**config.mk**
```make
export PLATFORM = ihp-sg13g2
export DESIGN_NAME = dsp_fir_mc
export DESIGN_NICKNAME = d
export VERILOG_FILES = /design/src/rtl/dsp_pkg.sv /design/src/rtl/dsp_fir_mac.sv /design/src/rtl/dsp_fir_mc.sv
export SDC_FILE = /design/constraint.sdc
export NUM_CORES = 1
export LEC_CHECK = 0
export BUFFER_PORTS_ARGS = -buffer_cell sg13g2_buf_4
export CORE_MARGIN = 20
export CORE_UTILIZATION = 40
export CTS_CLUSTER_DIAMETER = 60
export DETAILED_ROUTE_END_ITERATION = 6
export MAX_ROUTING_LAYER = Metal4
export PLACE_DENSITY = 0.53
export SYNTH_ARGS = -nofsm -noshare
export SYNTH_HDL_FRONTEND = slang
export SYNTH_SLANG_ARGS = --single-unit
export TNS_END_PERCENT = 5
```
**constraint.sdc**
```tcl
create_clock -name clk -period 4.9 [get_ports clk]
set_input_delay 0.735 -clock clk [delete_from_list [all_inputs] [get_ports clk]]
set_output_delay 0.735 -clock clk [all_outputs]
set_load 0.005 [all_outputs]
```
**src/rtl/dsp_pkg.sv**
```systemverilog
// dsp_pkg: shared DSP types, default widths and helpers.
// Used by dsp_fir_mc and its MAC datapath dsp_fir_mac.
package dsp_pkg;

  localparam int DSP_DATA_W = 16;
  localparam int DSP_COEF_W = 16;

  typedef enum logic [1:0] {
    IDLE,
    MAC,
    OUT
  } fir_state_e;

  typedef struct packed {
    logic        sat;
    logic [63:0] val;
  } sat_res_t;

  function automatic int clog2_min1(input int n);
    return (n <= 2) ? 1 : $clog2(n);
  endfunction

  // Round half up, then clamp to a signed dw-bit range.
  function automatic sat_res_t sat_round(
    input logic signed [63:0] acc,
    input int                 frac,
    input int                 dw
  );
    sat_res_t          res;
    logic signed [63:0] r;
    logic signed [63:0] mx;
    logic signed [63:0] mn;
    r = acc;
    if (frac > 0)
      r = (acc + (64'sd1 <<< (frac - 1))) >>> frac;
    mx = (64'sd1 <<< (dw - 1)) - 64'sd1;
    mn = -(64'sd1 <<< (dw - 1));
    res.sat = 1'b0;
    res.val = r;
    if (r > mx) begin
      res.sat = 1'b1;
      res.val = mx;
    end else if (r < mn) begin
      res.sat = 1'b1;
      res.val = mn;
    end
    return res;
  endfunction

endpackage

```
**src/rtl/dsp_fir_mac.sv**
```systemverilog
// dsp_fir_mac: registered multiply-accumulate with clear/enable
// and a round/saturate output register loaded on the last tap.
module dsp_fir_mac
  import dsp_pkg::*;
#(
  parameter int DATA_W    = DSP_DATA_W,
  parameter int COEF_W    = DSP_COEF_W,
  parameter int ACC_W     = 35,
  parameter int FRAC_BITS = 15
) (
  input  logic                     clk,
  input  logic                     rst_n,
  input  logic                     i_clr,
  input  logic                     i_en,
  input  logic                     i_last,
  input  logic signed [DATA_W-1:0] i_x,
  input  logic signed [COEF_W-1:0] i_c,
  input  logic                     i_ld,
  input  logic signed [DATA_W-1:0] i_ld_data,
  output logic signed [DATA_W-1:0] o_data,
  output logic                     o_sat
);

  logic signed [ACC_W-1:0]  r_acc;
  logic signed [ACC_W-1:0]  w_prod;
  logic signed [ACC_W-1:0]  w_sum;
  logic signed [DATA_W-1:0] r_out;
  logic                     r_sat;
  sat_res_t                 w_res;
  logic                     w_unused;

  assign w_prod   = ACC_W'(i_x) * ACC_W'(i_c);
  assign w_sum    = r_acc + w_prod;
  assign w_res    = sat_round(64'(w_sum), FRAC_BITS, DATA_W);
  assign w_unused = ^w_res.val[63:DATA_W];

  // Accumulator: cleared on sample accept, adds one product per MAC cycle.
  always_ff @(posedge clk or negedge rst_n) begin
    if (!rst_n)
      r_acc <= '0;
    else if (i_clr)
      r_acc <= '0;
    else if (i_en)
      r_acc <= w_sum;
  end

  // Output stage: captures the final rounded sum, or a bypassed sample.
  always_ff @(posedge clk or negedge rst_n) begin
    if (!rst_n) begin
      r_out <= '0;
      r_sat <= 1'b0;
    end else if (i_ld) begin
      r_out <= i_ld_data;
      r_sat <= 1'b0;
    end else if (i_en && i_last) begin
      r_out <= w_res.val[DATA_W-1:0];
      r_sat <= w_res.sat;
    end
  end

  assign o_data = r_out;
  assign o_sat  = r_sat;

endmodule

```
**src/rtl/dsp_fir_mc.sv**
```systemverilog
// dsp_fir_mc: multi-channel FIR, one time-shared MAC, shared coefs.
// Optional DSP_FIR_BYPASS_EN adds a bypass input (IDLE->OUT directly).
module dsp_fir_mc
  import dsp_pkg::*;
#(
  parameter int DATA_W    = DSP_DATA_W,
  parameter int COEF_W    = DSP_COEF_W,
  parameter int TAPS      = 8,
  parameter int CHANNELS  = 2,
  parameter int FRAC_BITS = 15,
  localparam int CH_W     = clog2_min1(CHANNELS),
  localparam int TAP_W    = clog2_min1(TAPS)
) (
  input  logic                     clk,
  input  logic                     rst_n,
  input  logic                     in_valid,
  output logic                     in_ready,
  input  logic signed [DATA_W-1:0] in_data,
  input  logic [CH_W-1:0]          in_chan,
`ifdef DSP_FIR_BYPASS_EN
  input  logic                     bypass,
`endif
  input  logic                     coef_we,
  input  logic [TAP_W-1:0]         coef_addr,
  input  logic signed [COEF_W-1:0] coef_data,
  output logic                     out_valid,
  input  logic                     out_ready,
  output logic signed [DATA_W-1:0] out_data,
  output logic [CH_W-1:0]          out_chan,
  output logic                     sat_flag,
  output logic                     err_pulse
);

  localparam int ACC_W = DATA_W + COEF_W + TAP_W;

  fir_state_e               r_state;
  logic [TAP_W-1:0]         r_k;
  logic [CH_W-1:0]          r_chan;
  logic [CH_W-1:0]          r_out_chan;
  logic                     r_in_ready;
  logic                     r_out_valid;
  logic                     r_err;
  logic signed [DATA_W-1:0] r_dl [CHANNELS][TAPS];
  logic signed [COEF_W-1:0] r_coef [TAPS];

  logic                     w_acc;
  logic                     w_bad;
  logic                     w_take;
  logic                     w_byp;
  logic                     w_last;
  logic                     w_en;
  logic signed [DATA_W-1:0] w_x;
  logic signed [COEF_W-1:0] w_c;

`ifdef DSP_FIR_BYPASS_EN
  assign w_byp = bypass;
`else
  assign w_byp = 1'b0;
`endif

  assign w_acc  = in_valid && r_in_ready;
  assign w_bad  = int'(in_chan) >= CHANNELS;
  assign w_take = w_acc && !w_bad;
  assign w_last = r_k == TAP_W'(TAPS - 1);
  assign w_en   = r_state == MAC;
  assign w_x    = r_dl[r_chan][r_k];
  assign w_c    = r_coef[r_k];

  // Coefficient bank: writes land only while idle.
  always_ff @(posedge clk or negedge rst_n) begin
    if (!rst_n) begin
      for (int i = 0; i < TAPS; i++)
        r_coef[i] <= '0;
    end else if (coef_we && r_state == IDLE) begin
      r_coef[coef_addr] <= coef_data;
    end
  end

  // Per-channel delay lines: newest sample enters at index 0.
  always_ff @(posedge clk or negedge rst_n) begin
    if (!rst_n) begin
      for (int c = 0; c < CHANNELS; c++)
        for (int i = 0; i < TAPS; i++)
          r_dl[c][i] <= '0;
    end else if (w_take) begin
      r_dl[in_chan][0] <= in_data;
      for (int i = 1; i < TAPS; i++)
        r_dl[in_chan][i] <= r_dl[in_chan][i-1];
    end
  end

  // Control FSM: accept, step through taps, hold result until taken.
  always_ff @(posedge clk or negedge rst_n) begin
    if (!rst_n) begin
      r_state     <= IDLE;
      r_k         <= '0;
      r_chan      <= '0;
      r_out_chan  <= '0;
      r_in_ready  <= 1'b1;
      r_out_valid <= 1'b0;
      r_err       <= 1'b0;
    end else begin
      r_err <= (coef_we && r_state != IDLE) || (w_acc && w_bad);
      unique case (r_state)
        IDLE: begin
          if (w_take) begin
            r_chan     <= in_chan;
            r_k        <= '0;
            r_in_ready <= 1'b0;
            if (w_byp) begin
              r_state     <= OUT;
              r_out_valid <= 1'b1;
              r_out_chan  <= in_chan;
            end else begin
              r_state <= MAC;
            end
          end
        end
        MAC: begin
          r_k <= r_k + 1'b1;
          if (w_last) begin
            r_state     <= OUT;
            r_out_valid <= 1'b1;
            r_out_chan  <= r_chan;
          end
        end
        OUT: begin
          if (out_ready) begin
            r_state     <= IDLE;
            r_out_valid <= 1'b0;
            r_in_ready  <= 1'b1;
          end
        end
        default: r_state <= IDLE;
      endcase
    end
  end

  dsp_fir_mac #(
    .DATA_W    (DATA_W),
    .COEF_W    (COEF_W),
    .ACC_W     (ACC_W),
    .FRAC_BITS (FRAC_BITS)
  ) u_mac (
    .clk       (clk),
    .rst_n     (rst_n),
    .i_clr     (w_take),
    .i_en      (w_en),
    .i_last    (w_last),
    .i_x       (w_x),
    .i_c       (w_c),
    .i_ld      (w_take && w_byp),
    .i_ld_data (in_data),
    .o_data    (out_data),
    .o_sat     (sat_flag)
  );

  assign in_ready  = r_in_ready;
  assign out_valid = r_out_valid;
  assign out_chan  = r_out_chan;
  assign err_pulse = r_err;

endmodule

```
==> results of run 1 <==
## final timing paths
| kind | start | endpoint | slack (ps) | cells after the start |
|---|---|---|---|---|
| worst max register to register | r_k[1] | u_mac.o_data[1] | -670 | 45 |
| worst min-delay path | u_mac.o_sat | u_mac.o_sat | 280 | 2 |
| worst max-delay path | r_k[1] | u_mac.o_data[1] | -670 | 45 |
| worst min register to register | u_mac.o_sat | u_mac.o_sat | 280 | 2 |
| min in group asynchronous | rst_n | r_dl[101] | 760 | 2 |
| max in group asynchronous | rst_n | r_coef[53] | 2970 | 7 |
## final cells by class
| cell class | instances | share of cell area (%) |
|---|---|---|
| Sequential cell | 446 | 23.7 |
| Clock buffer | 107 | 5.16 |
| Clock inverter | 17 | 0.130 |
| Timing Repair Buffer | 2334 | 21.8 |
| Inverter | 109 | 0.660 |
| Multi-Input combinational cell | 3736 | 48.6 |
## state kept, by name (all words and copies together), names as in the netlist
name / flops
r_dl: 256
r_coef: 128
u_mac.r_acc: 35
u_mac.o_data: 16
r_k: 3
r_state: 2
err_pulse: 1
in_ready: 1
out_chan: 1
out_valid: 1
r_chan: 1
u_mac.o_sat: 1
## what timing repair did
| action | CTS | global route |
|---|---|---|
| setup buffers | 83 | 40 |
| pin swaps | 123 | 87 |
| hold buffers | 0 | 0 |
| gates resized for setup | 96 | 58 |
| setup endpoints to repair | 26 | 32 |
## cell usage after synthesis (34+ instances only)
| cell type | number | area, um2 |
|---|---|---|
| or3_1 | 34 | 432 |
| buf_2 | 102 | 925 |
| inv_1 | 106 | 577 |
| nand2_1 | 491 | 3560 |
| o21ai_1 | 342 | 3100 |
| nand2b_1 | 59 | 535 |
| nor2_1 | 357 | 2590 |
| nor3_1 | 83 | 753 |
| a21oi_1 | 322 | 2920 |
| buf_4 | 53 | 769 |
| dfrbpq_1 | 446 | 21800 |
| buf_1 | 346 | 2510 |
| nand3_1 | 179 | 1620 |
| nand4_1 | 42 | 457 |
| mux4_1 | 95 | 3620 |
| a221oi_1 | 89 | 1290 |
| nor2b_1 | 61 | 553 |
| or2_1 | 53 | 481 |
| mux2_1 | 504 | 9140 |
| buf_8 | 61 | 1440 |
| and2_1 | 101 | 916 |
| xor2_1 | 161 | 2340 |
| a21o_1 | 138 | 1750 |
| xnor2_1 | 385 | 5590 |
| and3_1 | 44 | 559 |
| a22oi_1 | 92 | 998 |
## critical path, delay by kind of cell (launching register included)
family / cells / cell delay (ps)
AOI/OAI and AO/OA: 17 / 2110
xor gates and xnor gates: 5 / 540
buffers and inverters: 15 / 1470
DFF: 1 / 200
muxes: 3 / 490
and+or+nand+nor: 5 / 600
## through the flow
step,worst slack (ps),setup TNS [ps]
6_report,-666,-12550
5_1_grt,-1140,-24720
4_1_cts,-608,-11040
3_5_place_dp,-892,-17760
3_3_place_gp,-840,-16720
2_1_floorplan,1.18,0
## routing by layer
metal / vias to the layer above / share of wire (%) / GRT usage [%] / wire (um)
Metal5: - / 0 / - / 0
Metal4: 0 / 3.9 / 0.276 / 6710
Metal3: 883 / 46 / 17.3 / 79800
Metal2: 18000 / 50 / 23.8 / 87600
Metal1: 21000 / - / - / -
## logic make-up (layout without fill, tap and decap cells)
logic type      count (synthesis)  count (layout)
simple gates                 1596            1596
mux                           599             599
flops                         446             446
buf+inv                       677            2567
compound gates                995             995
xor+xnor                      546             546
==> run_results.csv, run 1 <==
group,metric,value,unit
synthesis,synth.avg_cell_area,15.0,um2
setup_path,path_max_fanout,8,
detailed_routing,drt-pass1-iter-count,5,
floorplan,n_tap_cell,0,
placed_design,place_hpwl,142000,um
global_route,grt_pass1_wl,268000,um
layout,area_delta_synth_final,26.5,%
floorplan,core,181000,um2
timing,rsz0062_at_grt,"yes",
detailed_routing,drt_iter0_markers,2081,
floorplan,dieArea,218000,um2
clock_network,numCtsBuffers,83,
global_route,first_global_vias,40600,
synthesis,netlist_area,73000,um2
layout,fin_cells,6749,
timing,drv_fanout,1,
floorplan,die_w,467,um
synthesis,yosys.area_share.simple,18.7,%
setup_path,crit_slowest_cell,"a221oi_1",
layout,finalInstanceArea,92300,um2
timing,slew_viol_final,0,
placed_design,dp_cells,6502,
timing,max_freq,0.180,GHz
synthesis,synthMuxAreaShare,17.5,%
placed_design,gp_congestion,0.606,
clock_network,cts_root_buffer,"buf_16",
timing,setup_violations,23,
layout,drive_above_1_share,9.48,%
hold_path,hold_path.class,"reg2reg",
global_route,antenna_found_initial,2,
global_route,grt_overflow,0,
setup_path,critPathMaxStageDelay,220,ps
setup_path,crit_type,"reg2reg",
layout,fill_cells,10600,
timing,post-route-period-util,114,%
floorplan,die_h,467,um
run,max-cap-violations,0,
clock_network,clk_latency,380,ps
clock_network,cts_max_path_buffers,3,
clock_network,clk_pin_slew,20,ps
synthesis,syn_nets,4900,
layout,most-common-layout-cells,"buf_1 (1911), mux2_1 (498), nand2_1 (477)",
layout,multiInputGateArea,44900,um2
synthesis,synth-compound-area-share,14.0,%
placed_design,place_area,85700,um2
detailed_routing,vias,39900,
synthesis,synth_comb_area_leader,"simple AND/OR/NAND/NOR gates",
synthesis,ys.flop_type,"dfrbpq_1",
detailed_routing,wl,174000,um
synthesis,synth_seq_area_share,29.9,%
layout,final_common_cell,"buf_1",
layout,regArea,21900,um2
synthesis,yosys_warnings,1,
clock_network,cts_max_level,4,
placed_design,io_buffers,61,
timing,fin_hold_ws,284,ps
timing,clock-skew-final,55.5,ps
layout,fin_nets,6751,
setup_path,endpoint_kind,"flop",
detailed_routing,avgRoutedWirePerCell,25.8,um
global_route,grt_util_all_layers,14.0,%
synthesis,syn_inst,4859,
detailed_routing,ant_nets,0,
synthesis,synth.distinct_cells,38,
clock_network,cts_num_sinks,446,
floorplan,start_util,40.4,%
timing,max_slew_margin,74.5,%
layout,post-route-util,51.1,%
global_route,grt_max_degree,17,
detailed_routing,remaining_drc_errors,0,
timing,min_period,5570,ps
setup_path,cp.arrival,5780,ps
timing,setup_ws,-666,ps
run_status,violations,"fanout limit, setup timing",
clock_network,tritoncts,"built",
run_status,status,"complete, but fails checks",
detailed_routing,via_per_inst,5.90,
setup_path,startpoint_type,"flop",
synthesis,synth_xor_area_share,10.9,%
setup_path,cp.required,5110,ps
timing,max_slew.worst_pin.slew,640,ps
synthesis,synth_seq_cells,446,
timing,hold_viol,0,
floorplan,ioPinCount,62,
layout,antenna_cells,0,
floorplan,rows,112,
Power of run 1 is not shown: default switching activity piles up to over one toggle a cycle in this logic, so the estimate is an artifact.
==> inputs of run 2 (changes only) <==
- ABC_AREA: default -> 1
- CTS_CLUSTER_SIZE: default -> 8
- PLACE_DENSITY: 0.53 -> 0.54
==> run_results.csv, run 2 <==
group,metric,value,unit
run_status,status,"complete, but fails checks",
run_status,violations,"fanout limit, setup timing",
timing,hold_viol,0,
global_route,first_global_vias,34500,
timing,slew_viol_final,0,
setup_path,path_max_fanout,6,
layout,final_common_cell,"buf_1",
detailed_routing,drt-pass1-iter-count,5,
floorplan,die_h,438,um
detailed_routing,ant_nets,0,
synthesis,synth.distinct_cells,39,
synthesis,synth_seq_cells,446,
global_route,use_metal2,21.5,%
global_route,grt_util_metal4,0.0305,%
floorplan,die_w,438,um
layout,most-common-layout-cells,"buf_1 (1487), nand2_1 (906), o21ai_1 (516)",
synthesis,synth_top_cell_by_area,"dfrbpq_1",
hold_path,hold_start,"r_dl[143]",
clock_network,cts_max_level,4,
timing,clock-skew-final,26.1,ps
setup_path,critPathLaunch,"r_k[1]",
global_route,grt.busiest_layer,"Metal2",
synthesis,syn_inst,4797,
detailed_routing,remaining_drc_errors,0,
floorplan,dieArea,192000,um2
layout,fill_cells,9423,
synthesis,ys.flop_type,"dfrbpq_1",
clock_network,clk_pin_slew,30,ps
layout,top_regs,"r_dl: 256 flops, r_coef: 128 flops, u_mac.r_acc: 35 flops",
synthesis,yosys_warnings,1,
synthesis,synth_seq_area_share,34.5,%
detailed_routing,via_per_inst,5.36,
setup_path,crit_type,"reg2reg",
floorplan,n_tap_cell,0,
layout,fin_nets,6423,
clock_network,numCtsBuffers,83,
setup_path,crit-reg2reg-launch,"r_k[1]",
timing,max_freq,0.184,GHz
layout,largest_reg_flops,256,
setup_path,reg2reg_depth,69,
detailed_routing,avgRoutedWirePerCell,21.4,um
clock_network,clk_latency,350,ps
timing,setup_ws,-526,ps
synthesis,yosysMostFrequentCell,"nand2_1",
detailed_routing,drt_iter0_markers,1376,
global_route,grt_pass1_wl,214000,um
global_route,grt_overflow,0,
synthesis,netlist_area,63400,um2
layout,largest_register,"r_dl",
synthesis,syn_nets,4838,
hold_path,hold_path.class,"reg2reg",
layout,antenna_cells,0,
synthesis,synth_top_area_share,34.5,%
setup_path,cp_common_cell,"buf_1",
timing,max_slew.worst_pin.slew,750,ps
clock_network,cts_max_path_buffers,3,
timing,min_period,5430,ps
placed_design,io_buffers,61,
placed_design,place_hpwl,110000,um
hold_path,min_path_cells,2,
global_route,grt_util_all_layers,12.6,%
run,max-cap-violations,0,
global_route,use_metal3,15.6,%
setup_path,crit_slowest_cell,"dfrbpq_2",
synthesis,synth_xor_area_share,14.0,%
floorplan,rows,104,
timing,post-route-period-util,111,%
synthesis,synthMuxAreaShare,0.572,%
setup_path,endpoint_kind,"flop",
setup_path,startpoint_type,"flop",
timing,drv_fanout,1,
floorplan,ioPinCount,62,
synthesis,synth.avg_cell_area,13.2,um2
layout,fin_cells,6422,
setup_path,cp.required,5110,ps
clock_network,cts_num_sinks,446,
synthesis,synth_area_leaders,"dfrbpq_1 (34%), nand2_1 (11%), o21ai_1 (7.4%), xnor2_1 (7.1%), xor2_1 (6.9%)",
synthesis,synth_comb_area_leader,"simple AND/OR/NAND/NOR gates",
detailed_routing,wl,137000,um
timing,setup_violations,20,
layout,area_delta_synth_final,26.2,%
clock_network,cts_root_buffer,"buf_16",
setup_path,cp.arrival,5630,ps
floorplan,start_util,40.5,%
clock_network,tritoncts,"built",
layout,drive_above_1_share,10.6,%
floorplan,core,156000,um2
synthesis,synth-compound-area-share,14.5,%
timing,max_slew_margin,70.1,%
synthesis,synth.top_cells.by_count,"nand2_1 (981), o21ai_1 (516), inv_1 (457), dfrbpq_1 (446), nor2_1 (369)",
placed_design,dp_cells,6136,
synthesis,yosys.area_share.simple,25.4,%
timing,rsz0062_at_grt,"yes",
clock_network,postCtsHoldBufs,0,
placed_design,gp_congestion,0.574,
global_route,antenna_found_initial,0,
setup_path,critPathMaxStageDelay,200,ps
global_route,grt_max_degree,17,
detailed_routing,vias,34400,
## run 2: cells by family (layout without fill, tap and decap cells)
| group | Yosys count | after routing |
|---|---|---|
| AO/OA/AOI/OAI | 969 | 969 |
| AND/OR/NAND/NOR | 2006 | 2006 |
| buffers and inverters | 745 | 2370 |
| flip-flops | 446 | 446 |
| XOR/XNOR | 611 | 611 |
| multiplexers | 20 | 20 |
## run 2: layout make-up
type / count / area [um2] / area share, %
Inverter: 483 / 2850 / 3.56
Clock buffer: 106 / 4680 / 5.85
Sequential cell: 446 / 21900 / 27.3
Clock inverter: 19 / 131 / 0.163
Multi-Input combinational cell: 3606 / 35100 / 43.9
Timing Repair Buffer: 1762 / 15300 / 19.2
## run 2: path summary, 6_finish.rpt
kind                       slack [ps]             end
hold / removal                    280       r_dl[143]
setup / recovery                 -530  u_mac.r_acc[7]
setup reg to reg                 -530  u_mac.r_acc[7]
hold reg to reg                   280       r_dl[143]
max in group asynchronous        2960        r_dl[86]
min in group asynchronous         630      r_coef[62]
## run 2: critical path: cells and delay by family (launching register included)
| family | cells | cell delay, ps |
|---|---|---|
| buffers and inverters | 44 | 3060 |
| AO/OA/AOI/OAI | 3 | 230 |
| AND/OR/NAND/NOR | 22 | 1790 |
| flip-flops | 1 | 200 |
## run 2: repair_timing
item	in CTS	in global routing
resized for setup	43	162
pin swaps	27	172
setup endpoints to repair	22	28
setup buffers	59	108
## run 2: routing by layer
metal   up-vias  routed length [um]  part of all wire (%)
Metal5        -                   0                     0
Metal4        0                3140                   2.3
Metal3      432               62000                    45
Metal2    15200               72300                    53
Metal1    18800                   -                     -
## run 2: per-stage QoR
stage	setup WS (ps)	cell area, um2	hold slack, ps	util (%)	setup TNS (ps)
2_1_floorplan	-235	63400	266	-	-3270
3_5_place_dp	-592	73100	279	46.7	-10220
6_report	-526	80000	283	51.1	-7970
3_3_place_gp	-519	73100	275	46.7	-8770
4_1_cts	-339	78500	289	50.2	-5350
5_1_grt	-1010	80000	298	51.1	-20470
Power of run 2 is left out for the same reason.
==> inputs of run 3 (changes only) <==
- BUFFER_PORTS_ARGS: -buffer_cell sg13g2_buf_4 -> -buffer_cell sg13g2_buf_2
==> run_results.csv, run 3 (synthesis gave the netlist of run 2 again) <==
group,metric,value,unit
setup_path,reg2reg_to,"u_mac.o_data[1]",
run_status,status,"complete, but fails checks",
layout,largest_reg_flops,256,
floorplan,die_h,438,um
setup_path,cp.arrival,5570,ps
detailed_routing,wl,136000,um
floorplan,die_w,438,um
global_route,grt_overflow,0,
global_route,grt_pass1_wl,213000,um
layout,drive_above_1_share,9.65,%
global_route,grt_util_all_layers,12.6,%
timing,hold_viol,0,
clock_network,tritoncts,"built",
clock_network,cts_num_sinks,446,
floorplan,n_tap_cell,0,
hold_path,hold_start,"r_dl[47]",
floorplan,rows,104,
global_route,first_global_vias,34200,
setup_path,path_max_fanout,8,
setup_path,endpoint_kind,"flop",
layout,final_common_cell,"buf_1",
floorplan,ioPinCount,62,
setup_path,crit_type,"reg2reg",
placed_design,io_buffers,61,
timing,max_slew.worst_pin.slew,567,ps
hold_path,hold_path.class,"reg2reg",
timing,min_period,5360,ps
clock_network,numCtsBuffers,86,
global_route,antenna_found_initial,0,
setup_path,crit-reg2reg-launch,"r_k[1]",
setup_path,critPathMaxStageDelay,220,ps
timing,slew_viol_final,0,
setup_path,startpoint_type,"flop",
floorplan,dieArea,192000,um2
clock_network,clk_latency,350,ps
detailed_routing,vias,33800,
placed_design,gp_congestion,0.582,
timing,post-route-period-util,109,%
setup_path,reg2reg_depth,57,
layout,most-common-layout-cells,"buf_1 (1361), nand2_1 (937), o21ai_1 (516)",
clock_network,cts_max_path_buffers,3,
detailed_routing,remaining_drc_errors,0,
detailed_routing,ant_nets,0,
floorplan,core,156000,um2
clock_network,cts_root_buffer,"buf_16",
detailed_routing,avgRoutedWirePerCell,21.6,um
timing,setup_ws,-463,ps
setup_path,cp.required,5110,ps
placed_design,place_hpwl,111000,um
layout,area_delta_synth_final,23.9,%
layout,fin_nets,6296,
clock_network,clk_pin_slew,20,ps
timing,drv_fanout,1,
detailed_routing,via_per_inst,5.37,
layout,fill_cells,9568,
run_status,violations,"fanout limit, setup timing",
timing,rsz0062_at_grt,"yes",
timing,clock-skew-final,21.1,ps
floorplan,start_util,40.5,%
detailed_routing,drt-pass1-iter-count,5,
layout,antenna_cells,0,
setup_path,r2r_slack,-460,ps
timing,setup_violations,20,
timing,setup_tns,-7630,ps
timing,max_freq,0.186,GHz
run,max-cap-violations,0,
setup_path,cp_common_cell,"nand2_2",
detailed_routing,drt_iter0_markers,1253,
hold_path,min_path_cells,2,
global_route,grt_max_degree,17,
layout,largest_register,"r_dl",
layout,top_regs,"r_dl: 256 flops, r_coef: 128 flops, u_mac.r_acc: 35 flops",
hold_path,hold_path_end,"r_dl[47]",
layout,post-route-util,50.2,%
clock_network,cts_max_level,4,
timing,max_slew_margin,77.4,%
setup_path,crit_slowest_cell,"dfrbpq_2",
==> run 3: critical path: cells and delay by family (launching register included) <==
family          cells  cell delay [ps]
compound gates      3              250
xor+xnor            5              760
buf+inv            11              960
flops               1              220
simple gates       38             3020
==> run 3: worst max-delay path by stage <==
stage / start / end / cells past startpoint
floorplan: r_chan / u_mac.o_data[8] / 56
global placement: r_k[1] / u_mac.o_data[3] / 60
detailed placement: r_chan / u_mac.o_data[1] / 52
CTS: r_k[1] / u_mac.o_data[1] / 59
global route: r_k[0] / u_mac.o_data[1] / 59
finish: r_k[1] / u_mac.o_data[1] / 57
==> run 3: per-layer routing <==
layer   vias up  share of wire, %  global-route usage, %  wire length, um
Metal1    18500                 -                      -                -
Metal2    14900                52                   21.3            71100
Metal3      392                46                   15.7            61900
Metal4        0               2.1                 0.0479             2830
Metal5        -                 0                      -                0
==> run 3: final cells by class <==
| class | instances | area (um2) | area share [%] |
|---|---|---|---|
| clock buffers | 106 | 4680 | 5.95 |
| clock inverters | 25 | 176 | 0.224 |
| inverters | 483 | 2850 | 3.62 |
| multi-input cells | 3606 | 34800 | 44.3 |
| flip-flops and latches | 446 | 21900 | 27.8 |
| repair buffers | 1632 | 14200 | 18.1 |
==> run 3: repair_timing <==
item | in CTS | in global routing
cloned | 0 | 0
setup endpoints to repair | 22 | 28
resized for setup | 22 | 79
pin swaps | 16 | 110
setup buffers | 12 | 55
hold buffers | 0 | 0
==> run 3: per-stage QoR <==
| step | instance area [um2] | instances | setup slack (ps) | hold WS, ps |
|---|---|---|---|---|
| after floorplan | 63400 | 4797 | -235 | 266 |
| after global placement | 72800 | 6099 | -443 | 275 |
| after detailed placement | 72800 | 6100 | -580 | 280 |
| after CTS | 77800 | 6243 | -402 | 275 |
| after global routing | 78600 | 6298 | -1020 | 261 |
| final | 78600 | 6298 | -463 | 285 |
Power of run 3 is left out for the same reason.
